The PDK used here is IHP SG13G2 with a modified .lib file: the timing, capacitance and power values were changed, while the .lef, .gds and wire RC files are unchanged. All results below are for the modified .lib, and differ from what the original PDK gives.

$ cat src/rtl/gate_lib_arbiter.sv
// gate_lib_arbiter
//   Round-robin arbiter in front of a shared 13-function gate-library
//   evaluator. Up to NREQ requesters present an opcode and four operand bits;
//   one request per cycle is granted, evaluated, and placed in a single
//   registered response slot that the consumer drains with rsp_ready.
//
// Ports
//   clk, rst       : clock, synchronous active-high reset
//   req_valid      : per-requester request valid
//   req_op         : opcode of requester i in [4i+3:4i]
//   req_in         : operands {d,c,b,a} of requester i in [4i+3:4i]
//   req_ready      : combinational grant, one-hot or zero
//   rsp_valid      : response slot is full
//   rsp_id         : requester index owning the response
//   rsp_data       : gate result (0 for illegal opcodes)
//   rsp_err        : opcode was illegal (13..15)
//   rsp_ready      : consumer accepts the response
//   err_cnt        : saturating count of accepted illegal opcodes
module gate_lib_arbiter #(
   parameter int NREQ = 4,
   parameter int IDW  = $clog2(NREQ)
) (
   input  logic              clk,
   input  logic              rst,
   input  logic [NREQ-1:0]   req_valid,
   input  logic [4*NREQ-1:0] req_op,
   input  logic [4*NREQ-1:0] req_in,
   output logic [NREQ-1:0]   req_ready,
   output logic              rsp_valid,
   output logic [IDW-1:0]    rsp_id,
   output logic              rsp_data,
   output logic              rsp_err,
   input  logic              rsp_ready,
   output logic [7:0]        err_cnt
);

   typedef enum logic {SLOT_EMPTY = 1'b0, SLOT_FULL = 1'b1} slot_state_t;

   slot_state_t    state_reg;
   logic [IDW-1:0] ptr_reg;
   logic [IDW-1:0] rsp_id_reg;
   logic           rsp_data_reg;
   logic           rsp_err_reg;
   logic [7:0]     err_cnt_reg;

   logic [3:0]     op_arr [NREQ];
   logic [3:0]     in_arr [NREQ];

   logic           any_valid;
   logic [IDW-1:0] winner;
   logic [IDW-1:0] cand;
   logic           can_accept;
   logic           transfer;
   logic [3:0]     win_op;
   logic [3:0]     win_in;
   logic           win_illegal;

   // (base + k) mod NREQ; works for non-power-of-two NREQ.
   function automatic logic [IDW-1:0] wrap_add(input logic [IDW-1:0] base, input int k);
      int s;
      s = int'(base) + k;
      if (s >= NREQ) s = s - NREQ;
      return s[IDW-1:0];
   endfunction

   function automatic logic gate_eval(input logic [3:0] op, input logic [3:0] v);
      logic a, b, c, d;
      {d, c, b, a} = v;
      case (op)
         4'd0:    return ~a;
         4'd1:    return a & b;
         4'd2:    return ~(a & b);
         4'd3:    return a & ~b;
         4'd4:    return a | b;
         4'd5:    return ~(a | b);
         4'd6:    return a | ~b;
         4'd7:    return a ^ b;
         4'd8:    return ~(a ^ b);
         4'd9:    return ~((a & b) | c);
         4'd10:   return ~((a | b) & c);
         4'd11:   return ~((a & b) | (c & d));
         4'd12:   return ~((a | b) & (c | d));
         default: return 1'b0;
      endcase
   endfunction

   // Unpack the flat request buses and drive the per-requester grants.
   generate
      for (genvar gi = 0; gi < NREQ; gi++) begin : g_req
         assign op_arr[gi]    = req_op[4*gi+3:4*gi];
         assign in_arr[gi]    = req_in[4*gi+3:4*gi];
         assign req_ready[gi] = transfer && (winner == IDW'(gi));
      end
   endgenerate

   // First valid requester in the order ptr, ptr+1, ... (mod NREQ).
   always_comb begin
      any_valid = 1'b0;
      winner    = '0;
      cand      = '0;
      for (int k = 0; k < NREQ; k++) begin
         cand = wrap_add(ptr_reg, k);
         if (!any_valid && req_valid[cand]) begin
            any_valid = 1'b1;
            winner    = cand;
         end
      end
   end

   // The grant never looks at req_ready, only at the request and slot state.
   assign can_accept  = (state_reg == SLOT_EMPTY) || rsp_ready;
   assign transfer    = !rst && any_valid && can_accept;
   assign win_op      = op_arr[winner];
   assign win_in      = in_arr[winner];
   assign win_illegal = (win_op > 4'd12);

   always_ff @(posedge clk) begin
      if (rst) begin
         state_reg    <= SLOT_EMPTY;
         ptr_reg      <= '0;
         rsp_id_reg   <= '0;
         rsp_data_reg <= 1'b0;
         rsp_err_reg  <= 1'b0;
         err_cnt_reg  <= 8'd0;
      end else begin
         if (transfer) begin
            // Covers both EMPTY->FULL and the back-to-back FULL->FULL refill.
            state_reg    <= SLOT_FULL;
            rsp_id_reg   <= winner;
            rsp_data_reg <= win_illegal ? 1'b0 : gate_eval(win_op, win_in);
            rsp_err_reg  <= win_illegal;
            ptr_reg      <= wrap_add(winner, 1);
            if (win_illegal && (err_cnt_reg != 8'hFF))
               err_cnt_reg <= err_cnt_reg + 8'd1;
         end else if (rsp_ready) begin
            state_reg <= SLOT_EMPTY;
         end
      end
   end

   assign rsp_valid = (state_reg == SLOT_FULL);
   assign rsp_id    = rsp_id_reg;
   assign rsp_data  = rsp_data_reg;
   assign rsp_err   = rsp_err_reg;
   assign err_cnt   = err_cnt_reg;

endmodule

$ cat config.mk
export PLATFORM = ihp-sg13g2
export DESIGN_NAME = gate_lib_arbiter
export DESIGN_NICKNAME = d
export VERILOG_FILES = /design/src/rtl/gate_lib_arbiter.sv
export SDC_FILE = /design/constraint.sdc
export NUM_CORES = 1
export LEC_CHECK = 0
export ABC_AREA = 1
export BUFFER_PORTS_ARGS = -buffer_cell sg13g2_buf_2
export CAP_MARGIN = 20
export CORE_MARGIN = 25
export CORE_UTILIZATION = 49
export CTS_BUF_LIST = sg13g2_buf_16
export DETAILED_ROUTE_END_ITERATION = 6
export LIB_FILES = /design/modified/sg13g2_stdcell_typ_1p20V_25C.lib
export PLACE_DENSITY_LB_ADDON = 0.1
export SLEW_MARGIN = 20
export SYNTH_ARGS = -nofsm -noshare
export SYNTH_HDL_FRONTEND = slang
export SYNTH_SLANG_ARGS = --single-unit
$ cat constraint.sdc
create_clock -name clk -period 2.1 [get_ports clk]
set_clock_uncertainty 0.1 [all_clocks]
set_input_delay 0.21 -clock clk [delete_from_list [all_inputs] [get_ports clk]]
set_output_delay 0.21 -clock clk [all_outputs]
set_load 0.01 [all_outputs]
$ cat ihp-sg13g2_excerpts/config.mk
# Excerpt of ihp-sg13g2/config.mk
# A value set with ?= is a default, which the design's own settings replace.
export DONT_USE_CELLS += \
sg13g2_lgcp_1 \
sg13g2_sighold \
sg13g2_slgcp_1 \
sg13g2_dfrbp_2
export MIN_ROUTING_LAYER    ?= Metal2
export MAX_ROUTING_LAYER    ?= Metal5
$ cat ihp-sg13g2_excerpts/tech.lef
# Excerpt of ihp-sg13g2/lef/sg13g2_tech.lef
LAYER Metal2
  TYPE ROUTING ;
  DIRECTION VERTICAL ;
  PITCH 0.48 ;
  WIDTH 0.20 ;
END Metal2
LAYER Metal3
  TYPE ROUTING ;
  DIRECTION HORIZONTAL ;
  PITCH 0.42 ;
  WIDTH 0.20 ;
END Metal3
LAYER Metal4
  TYPE ROUTING ;
  DIRECTION VERTICAL ;
  PITCH 0.48 ;
  WIDTH 0.20 ;
END Metal4
LAYER Metal5
  TYPE ROUTING ;
  DIRECTION HORIZONTAL ;
  PITCH 0.42 ;
  WIDTH 0.20 ;
END Metal5
# Excerpt of ihp-sg13g2/lef/sg13g2_stdcell.lef
SITE CoreSite
  CLASS CORE ;
  SIZE 0.48 BY 3.78 ;
END CoreSite
$ cat ihp-sg13g2_excerpts/setRC.tcl
# Excerpt of ihp-sg13g2/setRC.tcl
# Resistance in kohm and capacitance in pF, per um of wire. Final timing uses extracted values instead.
set_layer_rc -layer Metal2 -resistance 2.53519E-03 -capacitance 1.69121E-04
set_layer_rc -layer Metal3 -resistance 1.54329E-03 -capacitance 1.82832E-04
set_layer_rc -layer Metal4 -resistance 6.31424E-04 -capacitance 1.66454E-04
set_layer_rc -layer Metal5 -resistance 6.84051E-04 -capacitance 8.57431E-05
set_wire_rc -signal -resistance 2.07259E-03 -capacitance 1.73072E-04
set_wire_rc -clock -resistance 2.48603E-03 -capacitance 1.44812E-04
$ cat ihp-sg13g2_excerpts/modified/cells.lib
/* modified .lib (not the original values) */
/* Excerpt of the modified library that the flow read. It holds, for a selection of cell families,
   the type with the most instances after synthesis of the first run. It also covers part of the
   worst setup path after layout of the first run. Delay tables are given for some arcs of that
   path, cut to the rows and columns near its slews and loads. The other tables are samples, cut to
   their first index points. Everything else is left out. */
/* /design/modified/sg13g2_stdcell_typ_1p20V_25C.lib (modified) */
library (sg13g2_stdcell_typ_1p20V_25C) {
  delay_model : table_lookup;
  capacitive_load_unit (1,pf);
  leakage_power_unit : "1pW";
  time_unit : "1ns";
  voltage_unit : "1V";
  nom_voltage : 1.2;
  power_lut_template (POWER_7x7ds1) {
    variable_1 : input_transition_time;
    variable_2 : total_output_net_capacitance;
  }
  lu_table_template (TIMING_DELAY_7x7ds1) {
    variable_1 : input_net_transition;
    variable_2 : total_output_net_capacitance;
  }
  power_lut_template (passive_POWER_7x1ds1) {
    variable_1 : input_transition_time;
  }
  cell (sg13g2_a21oi_1) {
    area : 9.072;
    cell_leakage_power : 163.702;
    pin (Y) {
      direction : "output";
      function : "!((A1*A2)+B1)";
      timing () {
        related_pin : "A1";
        timing_sense : negative_unate;
        timing_type : combinational;
        cell_rise (TIMING_DELAY_7x7ds1) {
          index_1 ("0.0186, 0.0966");
          index_2 ("0.001, 0.0234");
          values ( \
            "0.0544158, 0.207295", \
            "0.0842714, 0.244948" \
          );
        }
      }
    }
    pin (A1) {
      direction : "input";
      capacitance : 0.00247141;
    }
    pin (A2) {
      direction : "input";
      capacitance : 0.00250058;
    }
    pin (B1) {
      direction : "input";
      capacitance : 0.0023602;
    }
  }
  cell (sg13g2_buf_8) {
    area : 23.5872;
    cell_leakage_power : 858.936;
    pin (X) {
      direction : "output";
      function : "A";
      timing () {
        related_pin : "A";
        timing_sense : positive_unate;
        timing_type : combinational;
        cell_rise (TIMING_DELAY_7x7ds1) {
          index_1 ("0.0966, 0.174, 0.3294");
          index_2 ("0.001, 0.1872");
          values ( \
            "0.114288, 0.204588", \
            "0.144297, 0.236992", \
            "0.18769, 0.28583" \
          );
        }
      }
    }
    pin (A) {
      direction : "input";
      capacitance : 0.00650999;
    }
  }
  cell (sg13g2_dfrbpq_1) {
    area : 48.9888;
    cell_leakage_power : 770.879;
    pin (Q) {
      direction : "output";
      function : "IQ";
    }
    pin (CLK) {
      direction : "input";
      capacitance : 0.00279738;
      internal_power () {
        rise_power (passive_POWER_7x1ds1) {
          index_1 ("0.0186, 0.0966, 0.174");
          values ( \
            "0.0104945, 0.0101275, 0.0101526" \
          );
        }
      }
    }
    pin (D) {
      direction : "input";
      capacitance : 0.00143382;
    }
    pin (RESET_B) {
      direction : "input";
      capacitance : 0.00513753;
    }
    ff (IQ,IQN) {
      clear : "RESET_B'";
      clocked_on : "CLK";
      next_state : "D";
    }
  }
  cell (sg13g2_dfrbpq_2) {
    area : 50.8032;
    pin (Q) {
      direction : "output";
      function : "IQ";
      timing () {
        related_pin : "CLK";
        timing_sense : non_unate;
        timing_type : rising_edge;
        cell_rise (TIMING_DELAY_7x7ds1) {
          index_1 ("0.0186, 0.0966");
          index_2 ("0.0468, 0.078, 0.1296");
          values ( \
            "0.356475, 0.421378, 0.528074", \
            "0.41241, 0.477263, 0.584099" \
          );
        }
      }
    }
    pin (CLK) {
      direction : "input";
      capacitance : 0.00280685;
    }
    pin (D) {
      direction : "input";
      capacitance : 0.00143751;
    }
    pin (RESET_B) {
      direction : "input";
      capacitance : 0.00518203;
    }
    ff (IQ,IQN) {
      clear : "RESET_B'";
      clocked_on : "CLK";
      next_state : "D";
    }
  }
  cell (sg13g2_inv_1) {
    area : 5.4432;
    cell_leakage_power : 54.1828;
    pin (Y) {
      direction : "output";
      function : "!(A)";
      internal_power () {
        related_pin : "A";
        rise_power (POWER_7x7ds1) {
          index_1 ("0.0186, 0.0966, 0.174");
          index_2 ("0.001, 0.0234");
          values ( \
            "0.00122988, 0.00158155", \
            "0.00122952, 0.00138579", \
            "0.00137813, 0.00134067" \
          );
        }
      }
    }
    pin (A) {
      direction : "input";
      capacitance : 0.00263805;
    }
  }
  cell (sg13g2_inv_8) {
    area : 18.144;
    pin (Y) {
      direction : "output";
      function : "!(A)";
      timing () {
        related_pin : "A";
        timing_sense : negative_unate;
        timing_type : combinational;
        cell_rise (TIMING_DELAY_7x7ds1) {
          index_1 ("0.0186, 0.0966, 0.174");
          index_2 ("0.001, 0.1872");
          values ( \
            "0.0138819, 0.0719337", \
            "0.0255422, 0.107963", \
            "0.0311128, 0.136564" \
          );
        }
      }
    }
    pin (A) {
      direction : "input";
      capacitance : 0.0206546;
    }
  }
  cell (sg13g2_nand2_1) {
    area : 7.2576;
    cell_leakage_power : 85.3079;
    pin (Y) {
      direction : "output";
      function : "!(A*B)";
      internal_power () {
        related_pin : "B";
        rise_power (POWER_7x7ds1) {
          index_1 ("0.0186, 0.0966");
          index_2 ("0.001, 0.0234");
          values ( \
            "0.00117007, 0.00125857", \
            "0.00107857, 0.00117692" \
          );
        }
      }
    }
    pin (A) {
      direction : "input";
      capacitance : 0.00213559;
    }
    pin (B) {
      direction : "input";
      capacitance : 0.00220381;
    }
  }
  cell (sg13g2_nand2_2) {
    area : 10.8864;
    pin (Y) {
      direction : "output";
      function : "!(A*B)";
      timing () {
        related_pin : "A";
        timing_sense : negative_unate;
        timing_type : combinational;
        cell_rise (TIMING_DELAY_7x7ds1) {
          index_1 ("0.0186, 0.0966, 0.174");
          index_2 ("0.001, 0.0468, 0.078");
          values ( \
            "0.0220804, 0.0936285, 0.140471", \
            "0.0420897, 0.1397, 0.188168", \
            "0.0517577, 0.176, 0.230205" \
          );
        }
      }
    }
    pin (A) {
      direction : "input";
      capacitance : 0.0041378;
    }
    pin (B) {
      direction : "input";
      capacitance : 0.00422772;
    }
  }
  cell (sg13g2_nand3_1) {
    area : 9.072;
    pin (Y) {
      direction : "output";
      function : "!(A*B*C)";
      timing () {
        related_pin : "B";
        timing_sense : negative_unate;
        timing_type : combinational;
        cell_fall (TIMING_DELAY_7x7ds1) {
          index_1 ("0.0186, 0.0966");
          index_2 ("0.001, 0.0234");
          values ( \
            "0.05758, 0.203734", \
            "0.085645, 0.24091" \
          );
        }
      }
    }
    pin (A) {
      direction : "input";
      capacitance : 0.00213103;
    }
    pin (B) {
      direction : "input";
      capacitance : 0.00222702;
    }
    pin (C) {
      direction : "input";
      capacitance : 0.00220459;
    }
  }
  cell (sg13g2_nor2_1) {
    area : 7.2576;
    cell_leakage_power : 69.6557;
    pin (Y) {
      direction : "output";
      function : "!(A+B)";
    }
    pin (A) {
      direction : "input";
      capacitance : 0.00270621;
    }
    pin (B) {
      direction : "input";
      capacitance : 0.00259796;
    }
  }
  cell (sg13g2_nor2_2) {
    area : 10.8864;
    pin (Y) {
      direction : "output";
      function : "!(A+B)";
      timing () {
        related_pin : "A";
        timing_sense : negative_unate;
        timing_type : combinational;
        cell_fall (TIMING_DELAY_7x7ds1) {
          index_1 ("0.0186, 0.0966");
          index_2 ("0.001, 0.0234");
          values ( \
            "0.0302653, 0.0650456", \
            "0.0625791, 0.117716" \
          );
        }
      }
    }
    pin (A) {
      direction : "input";
      capacitance : 0.00516495;
    }
    pin (B) {
      direction : "input";
      capacitance : 0.00498784;
    }
  }
  cell (sg13g2_o21ai_1) {
    area : 9.072;
    cell_leakage_power : 106.378;
    pin (Y) {
      direction : "output";
      function : "!((A1+A2)*B1)";
      timing () {
        related_pin : "A1";
        timing_sense : negative_unate;
        timing_type : combinational;
        cell_rise (TIMING_DELAY_7x7ds1) {
          index_1 ("0.0186, 0.0966, 0.174");
          index_2 ("0.001, 0.0234, 0.039");
          values ( \
            "0.0808782, 0.270589, 0.400491", \
            "0.115371, 0.309799, 0.440043", \
            "0.1378, 0.343356, 0.474077" \
          );
        }
      }
    }
    pin (A1) {
      direction : "input";
      capacitance : 0.00337155;
    }
    pin (A2) {
      direction : "input";
      capacitance : 0.0033406;
    }
    pin (B1) {
      direction : "input";
      capacitance : 0.00320963;
    }
  }
  cell (sg13g2_tiehi) {
    area : 7.2576;
    cell_leakage_power : 81.2925;
    pin (L_HI) {
      direction : "output";
      function : "1";
    }
  }
  cell (sg13g2_xnor2_1) {
    area : 14.5152;
    cell_leakage_power : 212.296;
    pin (Y) {
      direction : "output";
      function : "!(A^B)";
      timing () {
        related_pin : "A";
        timing_sense : non_unate;
        timing_type : combinational;
        cell_rise (TIMING_DELAY_7x7ds1) {
          index_1 ("0.0186, 0.0966, 0.174");
          index_2 ("0.001, 0.0234");
          values ( \
            "0.0685391, 0.234883", \
            "0.103242, 0.275415", \
            "0.124799, 0.310422" \
          );
        }
      }
    }
    pin (A) {
      direction : "input";
      capacitance : 0.00416012;
    }
    pin (B) {
      direction : "input";
      capacitance : 0.00376535;
    }
  }
}
# results with the modified .lib
======== Use of the excerpt's cells after synthesis of the first run ========
instances and area
  library cell                   number  total area (sq um)
  nand2_1                        104     754.8
  inv_1                          50      272.2
  nand3_1                        38      344.7
  nand2_2                        16      174.2
  dfrbpq_1                       15      734.8
  nor2_1                         11      79.8
  a21oi_1                        8       72.6
  o21ai_1                        8       72.6
  xnor2_1                        4       58.1
  buf_8                          3       70.8
  nor2_2                         3       32.7
  inv_8                          2       36.3
  tiehi                          1       7.3
  types not in the excerpt (11)  21      281.2
  total                          284     2,991.9

======== Cell delays on the worst setup path of the routed design of the first run ========
With extracted wires. A load is pins plus wire; the timer also models wire resistance, so a delay can differ from the table's value at that load.
start of the path
  kind .................................... register -> register
  launch clock arrival .................... 0.1548 ns
arc by arc
  library cell  pins      edge in and out  input wire delay (ns)  input transition (ns)  fanout  load (pF)  cell delay (ns)
  dfrbpq_2      CLK to Q  rise to rise     0.0000                 0.0234                 8       0.0480     0.3620
  buf_8         A to X    rise to rise     0.0004                 0.1557                 2       0.0105     0.1419
  nand2_2       B to Y    rise to fall     0.0001                 0.0313                 1       0.0073     0.0555
  nand2_2       A to Y    fall to rise     0.0001                 0.0457                 1       0.0047     0.0356
  nand2_2       A to Y    rise to fall     0.0000                 0.0301                 2       0.0073     0.0487
  nand2_2       A to Y    fall to rise     0.0001                 0.0389                 2       0.0101     0.0428
  inv_2         A to Y    rise to fall     0.0001                 0.0394                 3       0.0074     0.0260
  nand3_1       A to Y    fall to rise     0.0000                 0.0174                 1       0.0030     0.0334
  nand3_1       A to Y    rise to fall     0.0000                 0.0356                 4       0.0095     0.1104
  buf_2         A to X    fall to fall     0.0001                 0.1091                 1       0.0210     0.1570
  inv_8         A to Y    fall to rise     0.0001                 0.0560                 8       0.0253     0.0285
  buf_1         A to X    rise to rise     0.0002                 0.0223                 2       0.0080     0.0876
  nand3_1       B to Y    rise to fall     0.0000                 0.0503                 1       0.0077     0.1139
  nand2_2       A to Y    fall to rise     0.0001                 0.0998                 2       0.0093     0.0604
  nor2_2        A to Y    rise to fall     0.0001                 0.0475                 2       0.0098     0.0588
  nand2_2       B to Y    fall to rise     0.0002                 0.0392                 2       0.0082     0.0455
  inv_2         A to Y    rise to fall     0.0001                 0.0356                 2       0.0081     0.0259
  nor3_2        C to Y    fall to rise     0.0000                 0.0177                 4       0.0164     0.1479
  nand2_2       A to Y    rise to fall     0.0003                 0.1715                 8       0.0293     0.1610
  o21ai_1       A1 to Y   fall to rise     0.0002                 0.1322                 1       0.0046     0.1582
  nand2_1       A to Y    rise to fall     0.0000                 0.1084                 1       0.0049     0.0813
  inv_1         A to Y    fall to rise     0.0000                 0.0624                 1       0.0027     0.0317
end of the path
  arrival ................................. 2.1709 ns
  required time ........................... 1.9853 ns
  slack ................................... -0.1856 ns

# results with the modified .lib
==> results of run 1 <==
layout make-up:
| cell class | count | share of cell area (%) |
|---|---|---|
| repair buffers | 120 | 23.4 |
| flip-flops and latches | 15 | 17.3 |
| clock buffers | 5 | 5.32 |
| multi-input cells | 205 | 43.4 |
| clock inverters | 1 | 0.128 |
| inverters | 55 | 7.87 |
| tie cells | 15 | 2.55 |
synth_stat cells:
| cell type | count | area [um^2] |
|---|---|---|
| nand2_1 | 104 | 755 |
| nor2b_1 | 1 | 9.07 |
| a21oi_1 | 8 | 72.6 |
| tiehi | 1 | 7.26 |
| nand3b_1 | 1 | 12.7 |
| a21o_1 | 2 | 25.4 |
| nand3_1 | 38 | 345 |
| buf_4 | 1 | 14.5 |
| buf_8 | 3 | 70.8 |
| inv_8 | 2 | 36.3 |
| o21ai_1 | 8 | 72.6 |
| dfrbpq_1 | 15 | 735 |
| buf_1 | 1 | 7.26 |
| nor3_2 | 1 | 16.3 |
| nand2_2 | 16 | 174 |
| buf_2 | 1 | 9.07 |
| buf_16 | 2 | 90.7 |
| nand2b_1 | 7 | 63.5 |
| inv_2 | 3 | 21.8 |
| nand4_1 | 1 | 10.9 |
| nor2_1 | 11 | 79.8 |
| xnor2_1 | 4 | 58.1 |
| inv_1 | 50 | 272 |
| nor2_2 | 3 | 32.7 |
final timing paths:
| path | slack, ps | endpoint | cells after the start |
|---|---|---|---|
| max | -190 | err_cnt[2]$_SDFFE_PP0P_ | 21 |
| min | 170 | err_cnt[7]$_SDFFE_PP0P_ | 2 |
| max reg2reg | -190 | err_cnt[2]$_SDFFE_PP0P_ | 21 |
| min reg2reg | 320 | rsp_id[0]$_SDFFE_PP0P_ | 2 |
worst max-delay path, stage by stage (launching register included):
cell and delay, ps:
dfrbpq_2 360, buf_8 140, nand2_2 60, nand2_2 40
nand2_2 50, nand2_2 40, inv_2 30, nand3_1 30
nand3_1 110, buf_2 160, inv_8 30, buf_1 90
nand3_1 110, nand2_2 60, nor2_2 60, nand2_2 50
inv_2 30, nor3_2 150, nand2_2 160, o21ai_1 160
nand2_1 80, inv_1 30
layer usage:
metal   up-vias  wire length [um]  global-route usage (%)
Metal3       46              3030                    9.62
Metal4        0               236                       0
Metal1     1120                 -                       -
Metal2      833              3990                    15.6
Metal5        -                 0                       0
per-stage QoR:
| step | util, % | hold WS (ps) | cells |
|---|---|---|---|
| final | 73.0 | 172 | 416 |
| after global routing | 73.0 | 182 | 416 |
| after CTS | 70.7 | 167 | 407 |
| after detailed placement | 63.8 | 305 | 389 |
| after global placement | 63.8 | 303 | 389 |
| after floorplan | - | 322 | 298 |
timing repair:
item	CTS	global route
cloned	0	0
setup buffers	12	13
endpoints found under the setup margin	12	13
resized for setup	24	20
pin swaps	17	17
kinds of logic after synthesis:
group           Yosys count
xor+xnor                  4
buf+inv                  63
other cells               1
flops                    15
simple gates            183
compound gates           18
==> out/results.ini, run 1 <==
[status]
status = finished with violations
violations_in_the_final_reports = setup timing

[run]
max_cap_violations = 0

[finish]
largest_register_ffs = 8
diodes = 0
fraction_of_layout_instances_using_a_drive_strength_above_1_pct = 31.3
nets_final = 456
layout.area.seq_um2 = 738
most_frequent_standard_cell_in_the_layout_excluding_fill_and_tap_cells = nand2_1
syn_to_final_growth_pct = 42.5
design_area_um2 = 4260
mostFrequentLayoutCells = 81 x nand2_1, 62 x buf_2, 57 x buf_1, 48 x inv_1, 39 x nand2_2
multi_input_area_um2 = 1850
fillers = 312

[cts]
clockBufferDepth = 2
clock_tree.htree_level_count = 2
cts_root_buffer = buf_16
tritoncts_num_sinks = 15
clk_latency_ps = 160
cts_tree = built
cts_hold_buffers = 0
clkTransAtPathRegs_ps = 20
cts_inserted_buffers = 5

[timing]
timing.max_slew.rel_slack_pct = 92.7
final_max_tran_viols = 0
tightest_slew_ps = 184
layout_min_cycle_time_ps = 2290
final-setup-viol-count = 10
finalCritPeriodShare_pct = 109
hold_viol_final = 0
layout_setup_ws_ps = -186
fanout_violations = 0
fmaxAchievable_mhz = 438
rsz0062_at_grt = yes
finalSetupTns_ps = -1410

[floorplan]
die_width_um = 128
floorplan.tapcells = 0
rows = 20
floorplan.core_area_um2 = 5840
die_h_um = 128
die_area_um2 = 16400
floorplan.initialDensity_pct = 51.2
io_pins = 56

[critical_path]
worst_setup_path_startpoint = ptr_reg[0]$_SDFFE_PP0P_
worst_r2r_startpoint = ptr_reg[0]$_SDFFE_PP0P_
arrival_ps = 2170
worst-path-max-fanout = 8
startpoint_type = register
critPathCaptureType = register
required_ps = 1990
timing.setup.critical_path_class = register to register

[placed_design]
port_buffers = 55
detailedPlace.worstSlack_ps = -261
hpwl_um = 5810
detailed_place.area_um2 = 3730
place_congestion = 0.550

[yosys]
post_synthesis_sequential_area_ratio_pct = 24.6
yosys.cell_types.count = 24
synth_simple_gate_area_share_pct = 50.1
synth-seq-cells = 15
post_synth_xor_area_fraction_pct = 1.94
post_synth.cell_area_avg_um2 = 10.5
synth-compound-area-share_pct = 5.70
yosys-mux-area-fraction_pct = 0
ys_warn_count = 1
syn-instance-count = 284
main_combinational_cell_family_by_area_after_synthesis = simple AND/OR/NAND/NOR gates
netlist_area_um2 = 2990

[drt]
num_vias = 1999
drt_wl_total_um = 7250
detail-route-antenna-nets = 0
post_drt_wl_per_cell_um = 17.4
via_per_inst = 4.81
initialDrtViolationCount = 104
drc_violation_count_after_routing = 0
first_pass_iters = 4

[min_path]
hold_crit_class = input pin to register
timing.hold.worst.start = rst

[global_routing]
grtUsageTotal_pct = 6.14
grt_pass1_vias = 2036
maximum_number_of_pins_on_one_net_before_global_route_repair = 9
grt_first_pass_wirelength_um = 11500
antenna_found_initial = 0
global_route.overflow_total = 0

Power of run 1 is left out: the tool's default activity adds up to more than one toggle a clock period on the data nets, which glitch-free logic cannot reach.
==> inputs of run 2 (changes only) <==
==> constraint.sdc (replaced) <==
create_clock -name clk -period 2.1 [get_ports clk]
set_clock_uncertainty 0.1 [all_clocks]
set_input_delay 0.42 -clock clk [delete_from_list [all_inputs] [get_ports clk]]
set_output_delay 0.42 -clock clk [all_outputs]
set_load 0.01 [all_outputs]
# results with the modified .lib
==> run 2 against run 1 <==
Highest routed layer unchanged. Worst hold slack better by 140 ps. Utilization stayed put. Via count down 0.45%. The run still ends with setup timing unresolved. Critical endpoint unchanged. Count of clock-buffer cells in the layout unchanged.
==> out/results.ini, run 2 (synthesized netlist as in run 1, its figures left out) <==
[status]
status = finished with violations
violations_in_the_final_reports = setup timing

[timing]
finalSetupTns_ps = -1530  ; -119 ps
rsz0062_at_grt = yes
fanout_violations = 0  ; unchanged
timing.max_slew.rel_slack_pct = 93.3  ; +0.59 points
final_max_tran_viols = 0  ; unchanged
hold_viol_final = 0  ; unchanged
fmaxAchievable_mhz = 433  ; -1.0%
layout_min_cycle_time_ps = 2310  ; +23.8 ps
finalCritPeriodShare_pct = 110  ; +1.1 points
layout_setup_ws_ps = -209  ; -23.8 ps
final-setup-viol-count = 14  ; +4
holdWs_ps = 312  ; +140 ps
tightest_slew_ps = 169  ; -14.9 ps

[drt]
via_per_inst = 4.74  ; -1.4%
metal3_length_um = 3000  ; -0.83%
drt_wl_total_um = 7390  ; +1.9%
wl_metal2_um = 4070  ; +1.8%
first_pass_iters = 4  ; unchanged
drc_violation_count_after_routing = 0  ; unchanged
initialDrtViolationCount = 80  ; -23%
num_vias = 1990  ; -0.45%
detail-route-antenna-nets = 0  ; unchanged
metal4RoutedLength_um = 325  ; +38%
post_drt_wl_per_cell_um = 17.6  ; +0.90%

[placed_design]
port_buffers = 55  ; unchanged
detailedPlace.worstSlack_ps = -241  ; +19.7 ps
place_congestion = 0.594  ; +8.1%
hpwl_um = 6050  ; +4.2%

[floorplan]
rows = 20  ; unchanged
die_h_um = 128  ; unchanged
floorplan.initialDensity_pct = 51.2  ; unchanged
floorplan.core_area_um2 = 5840  ; unchanged
die_area_um2 = 16400  ; unchanged
io_pins = 56  ; unchanged
floorplan.tapcells = 0  ; unchanged
die_width_um = 128  ; unchanged

[cts]
clk_latency_ps = 160  ; about the same
tritoncts_num_sinks = 15  ; unchanged
clock_tree.htree_level_count = 2  ; unchanged
cts_root_buffer = buf_16
clkTransAtPathRegs_ps = 20  ; about the same
cts_inserted_buffers = 5  ; unchanged
cts_hold_buffers = 0  ; unchanged
cts_tree = built
clockBufferDepth = 2  ; unchanged

[finish]
mostFrequentLayoutCells = 88 x nand2_1, 63 x buf_2, 59 x buf_1, 49 x inv_1, 38 x nand3_1
largest_register_ffs = 8  ; unchanged
fillers = 320  ; +2.6%
syn_to_final_growth_pct = 42.5  ; unchanged
nets_final = 460  ; +0.88%
fraction_of_layout_instances_using_a_drive_strength_above_1_pct = 28.3  ; -2.9 points
diodes = 0  ; unchanged
most_frequent_standard_cell_in_the_layout_excluding_fill_and_tap_cells = nand2_1

[critical_path]
arrival_ps = 2190  ; +20 ps
startpoint_type = register
worst-path-max-fanout = 8  ; unchanged
critPathCaptureType = register
required_ps = 1990  ; about the same
timing.setup.critical_path_class = register to register

[global_routing]
grt_pass1_vias = 1955  ; -4.0%
grtUsageTotal_pct = 6.31  ; +0.17 points
antenna_found_initial = 0  ; unchanged
grt_first_pass_wirelength_um = 11500  ; about the same
global_route.overflow_total = 0  ; unchanged
maximum_number_of_pins_on_one_net_before_global_route_repair = 9  ; unchanged

[run]
max_cap_violations = 0  ; unchanged

[min_path]
hold_crit_class = register to register

run 2: cell types whose count changed in the layout (fill, tap and decap cells not counted), moves of 2 or more:
cell	change
nor2_2	-2
nand2_1	+7
a21oi_2	-2
nor2_1	+2
buf_1	+2
nand2_2	-7
a21oi_1	+2
run 2: area by class of cell:
type / instances / area (um^2) / share of cell area, %
Clock inverter: 1 / 5.44 / 0.128
Sequential cell: 15 / 737 / 17.3
Timing Repair Buffer: 124 / 1050 / 24.6
Tie cell: 15 / 109 / 2.55
Multi-Input combinational cell: 205 / 1810 / 42.3
Clock buffer: 5 / 227 / 5.32
Inverter: 55 / 334 / 7.83
run 2: metrics by stage:
stage / utilization [%] / area [um^2] / std cells
floorplan: - / 3090 / 298
global placement: 64.9 / 3790 / 398
detailed placement: 64.9 / 3790 / 398
CTS: 72.5 / 4230 / 418
global route: 73.0 / 4260 / 420
finish: 73.0 / 4260 / 420
run 2: worst max-delay path: stages, from the launching register on:
cell and delay [ps]:
dfrbpq_2 310, buf_2 130, nand2_2 40, nand2_2 60, nor2_2 130, inv_2 40, nand3_1 40, nand3_1 150
buf_2 150, nor2_2 90, nand2_1 60, nand2_1 60, nor2_2 60, inv_2 30, nand2_2 60, nor3_2 180
nand2_2 170, o21ai_1 170, nand2_1 90, inv_1 30
run 2: path summary, 6_finish.rpt:
check                     startpoint                 endpoint  slack (ps)  cells after the start
min          err_cnt[7]$_SDFFE_PP0P_  err_cnt[7]$_SDFFE_PP0P_         310                      2
max          ptr_reg[0]$_SDFFE_PP0P_  err_cnt[2]$_SDFFE_PP0P_        -210                     19
min reg2reg  err_cnt[7]$_SDFFE_PP0P_  err_cnt[7]$_SDFFE_PP0P_         310                      2
max reg2reg  ptr_reg[0]$_SDFFE_PP0P_  err_cnt[2]$_SDFFE_PP0P_        -210                     19
run 2: repair_timing:
action | 4_1_cts | 5_1_grt
setup buffers | 14 | 2
endpoints found under the hold margin | 0 | 0
pin swaps | 16 | 5
endpoints found under the setup margin | 14 | 14
resized for setup | 31 | 2
run 2: routing by layer:
metal / part of all wire, % / vias up / global-route usage, %
Metal5: 0 / - / 0
Metal2: 55 / 809 / 17.3
Metal1: - / 1130 / -
Metal4: 4.4 / 0 / 0
Metal3: 41 / 51 / 8.95
Power of run 2 is left out for the same reason.
==> inputs of run 3 (changes only) <==
PLACE_DENSITY = 0.78   (was default)
PLACE_DENSITY_LB_ADDON = default   (was 0.1)
# results with the modified .lib
==> run 3 against run 2 <==
Via count grew 5.3%. Sequential cell count did not move. Global-route usage down 0.18 points. Critical path depth up 2. The run still ends with setup timing unresolved. Final area up 3.9%. Wire length grew 3.4%.
==> out/results.ini, run 3 (synthesized netlist as in run 1, its figures left out) <==
[status]
status = finished with violations
violations_in_the_final_reports = setup timing

[timing]
final_max_tran_viols = 0  ; unchanged
final-setup-viol-count = 14  ; unchanged
rsz0062_at_grt = yes
timing.max_slew.rel_slack_pct = 93.1  ; -0.14 points
tightest_slew_ps = 172  ; +3.59 ps
layout_setup_ws_ps = -316  ; -107 ps
layout_min_cycle_time_ps = 2420  ; +107 ps
fanout_violations = 0  ; unchanged
finalCritPeriodShare_pct = 115  ; +5.1 points
hold_viol_final = 0  ; unchanged
fmaxAchievable_mhz = 414  ; -4.4%

[critical_path]
crit_path_max_incr_delay_ps = 330  ; +20 ps
critical_path_cell_count = 21  ; +2
critPathCaptureType = register
ff2ff_path_depth = 21  ; +2
critical-path-top-cell-by-count = nand2_2
timing.setup.critical_path_class = register to register
required_ps = 1990  ; about the same
arrival_ps = 2310  ; +120 ps
worst-path-max-fanout = 5  ; -3
cp_top_family = simple AND/OR/NAND/NOR gates
timing.critical_path.cells = buf_8 > nand2_2 > nand2_2 > nor2_2 > inv_2 > nand3_1 > nand3_1 > buf_2 > nor2_2 > nand2_2 > nand2_2 > nor2_2 > inv_2 > nand2_2 > nor3_2 > buf_1 > nand3_1 > buf_1 > nand2_1 > nand2b_1 > inv_1
startpoint_type = register
critical_path.slowest_cell = dfrbpq_2
critical_path.n_buffers_inverters = 7  ; +2

[global_routing]
grt_pass1_vias = 1900  ; -2.8%
grtUsageTotal_pct = 6.13  ; -0.18 points
antenna_found_initial = 0  ; unchanged
grt_first_pass_wirelength_um = 11300  ; -1.9%
maximum_number_of_pins_on_one_net_before_global_route_repair = 9  ; unchanged
global_route.overflow_total = 0  ; unchanged

[floorplan]
rows = 20  ; unchanged
die_h_um = 128  ; unchanged
floorplan.initialDensity_pct = 51.2  ; unchanged
floorplan.core_area_um2 = 5840  ; unchanged
die_width_um = 128  ; unchanged
die_area_um2 = 16400  ; unchanged
floorplan.tapcells = 0  ; unchanged
io_pins = 56  ; unchanged

[drt]
drt_wl_total_um = 7640  ; +3.4%
via_per_inst = 4.94  ; +4.3%
num_vias = 2096  ; +5.3%
first_pass_iters = 4  ; unchanged
metal3_length_um = 2920  ; -2.6%
metal4RoutedLength_um = 203  ; -38%
drc_violation_count_after_routing = 0  ; unchanged
detail-route-antenna-nets = 0  ; unchanged
post_drt_wl_per_cell_um = 18.0  ; +2.4%
initialDrtViolationCount = 178  ; +120%
wl_metal2_um = 4510  ; +11%

[placed_design]
post_place_cells = 392  ; -1.5%
port_buffers = 55  ; unchanged
place_congestion = 0.519  ; -13%
detailedPlace.worstSlack_ps = -270  ; -28.7 ps
detailed_place.area_um2 = 3750  ; -1.0%
hpwl_um = 5870  ; -3.1%

[finish]
fraction_of_layout_instances_using_a_drive_strength_above_1_pct = 32.1  ; +3.7 points
syn_to_final_growth_pct = 48.1
most_frequent_standard_cell_in_the_layout_excluding_fill_and_tap_cells = nand2_1
design_area_um2 = 4430  ; +3.9%
largest_register_ffs = 8  ; unchanged
mostFrequentLayoutCells = 78 x nand2_1, 62 x buf_2, 58 x buf_1, 49 x inv_1, 42 x nand2_2
fillers = 294  ; -8.1%
nets_final = 464  ; +0.87%
diodes = 0  ; unchanged
post_layout_nonfiller_instances = 424  ; +0.95%

[cts]
clkTransAtPathRegs_ps = 20  ; about the same
cts_tree = built
clock_tree.htree_level_count = 2  ; unchanged
clockBufferDepth = 2  ; unchanged
cts_inserted_buffers = 5  ; unchanged
clk_latency_ps = 160  ; about the same
tritoncts_num_sinks = 15  ; unchanged
cts_root_buffer = buf_16

[min_path]
hold-path-cell-count = 2  ; unchanged
hold_crit_class = register to register

[run]
max_cap_violations = 0  ; unchanged

==> run 3: changes by cell type in the layout (fill, tap and decap cells not counted), sizes merged <==
| cell | previous run | this run |
|---|---|---|
| buf | 129 | 133 |
==> run 3: worst paths after layout <==
path	startpoint	to	slack, ps
setup / recovery	ptr_reg[0]$_SDFFE_PP0P_	err_cnt[3]$_SDFFE_PP0P_	-320
hold / removal	err_cnt[7]$_SDFFE_PP0P_	err_cnt[7]$_SDFFE_PP0P_	320
setup reg to reg	ptr_reg[0]$_SDFFE_PP0P_	err_cnt[3]$_SDFFE_PP0P_	-320
hold reg to reg	err_cnt[7]$_SDFFE_PP0P_	err_cnt[7]$_SDFFE_PP0P_	320
==> run 3: metrics by stage <==
stage,setup TNS [ps],hold slack (ps),utilization (%)
2_1_floorplan,0,322,-
3_3_place_gp,-1280,298,64.2
3_5_place_dp,-2050,307,64.2
4_1_cts,-810,320,73.0
5_1_grt,-5430,337,75.8
6_report,-2600,317,75.8
==> run 3: what timing repair did <==
item / 4_1_cts / 5_1_grt
pin swaps: 24 / 8
setup endpoints to repair: 14 / 14
setup buffers: 16 / 11
resized for setup: 39 / 14
hold buffers: 0 / 0
cloned: 0 / 0
==> run 3: layer usage <==
layer | part of all wire, % | global-route usage [%] | up-vias
Metal5 | 0.13 | 0 | -
Metal4 | 2.7 | 0 | 2
Metal3 | 38 | 8.46 | 49
Metal2 | 59 | 17.1 | 913
Metal1 | - | - | 1132
==> run 3: tightest hold or removal path: stages (launching register included) <==
cell	delay [ps]
dfrbpq_1	270
inv_1	30
a21oi_1	60
==> run 3: area by class of cell <==
class	count	area, um^2	share of cell area (%)
clock buffers	5	227	5.12
clock inverters	1	5.44	0.123
inverters	55	334	7.53
multi-input cells	205	1850	41.7
flip-flops and latches	15	737	16.6
tie cells	15	109	2.46
repair buffers	128	1170	26.5
Power of run 3 is left out for the same reason.
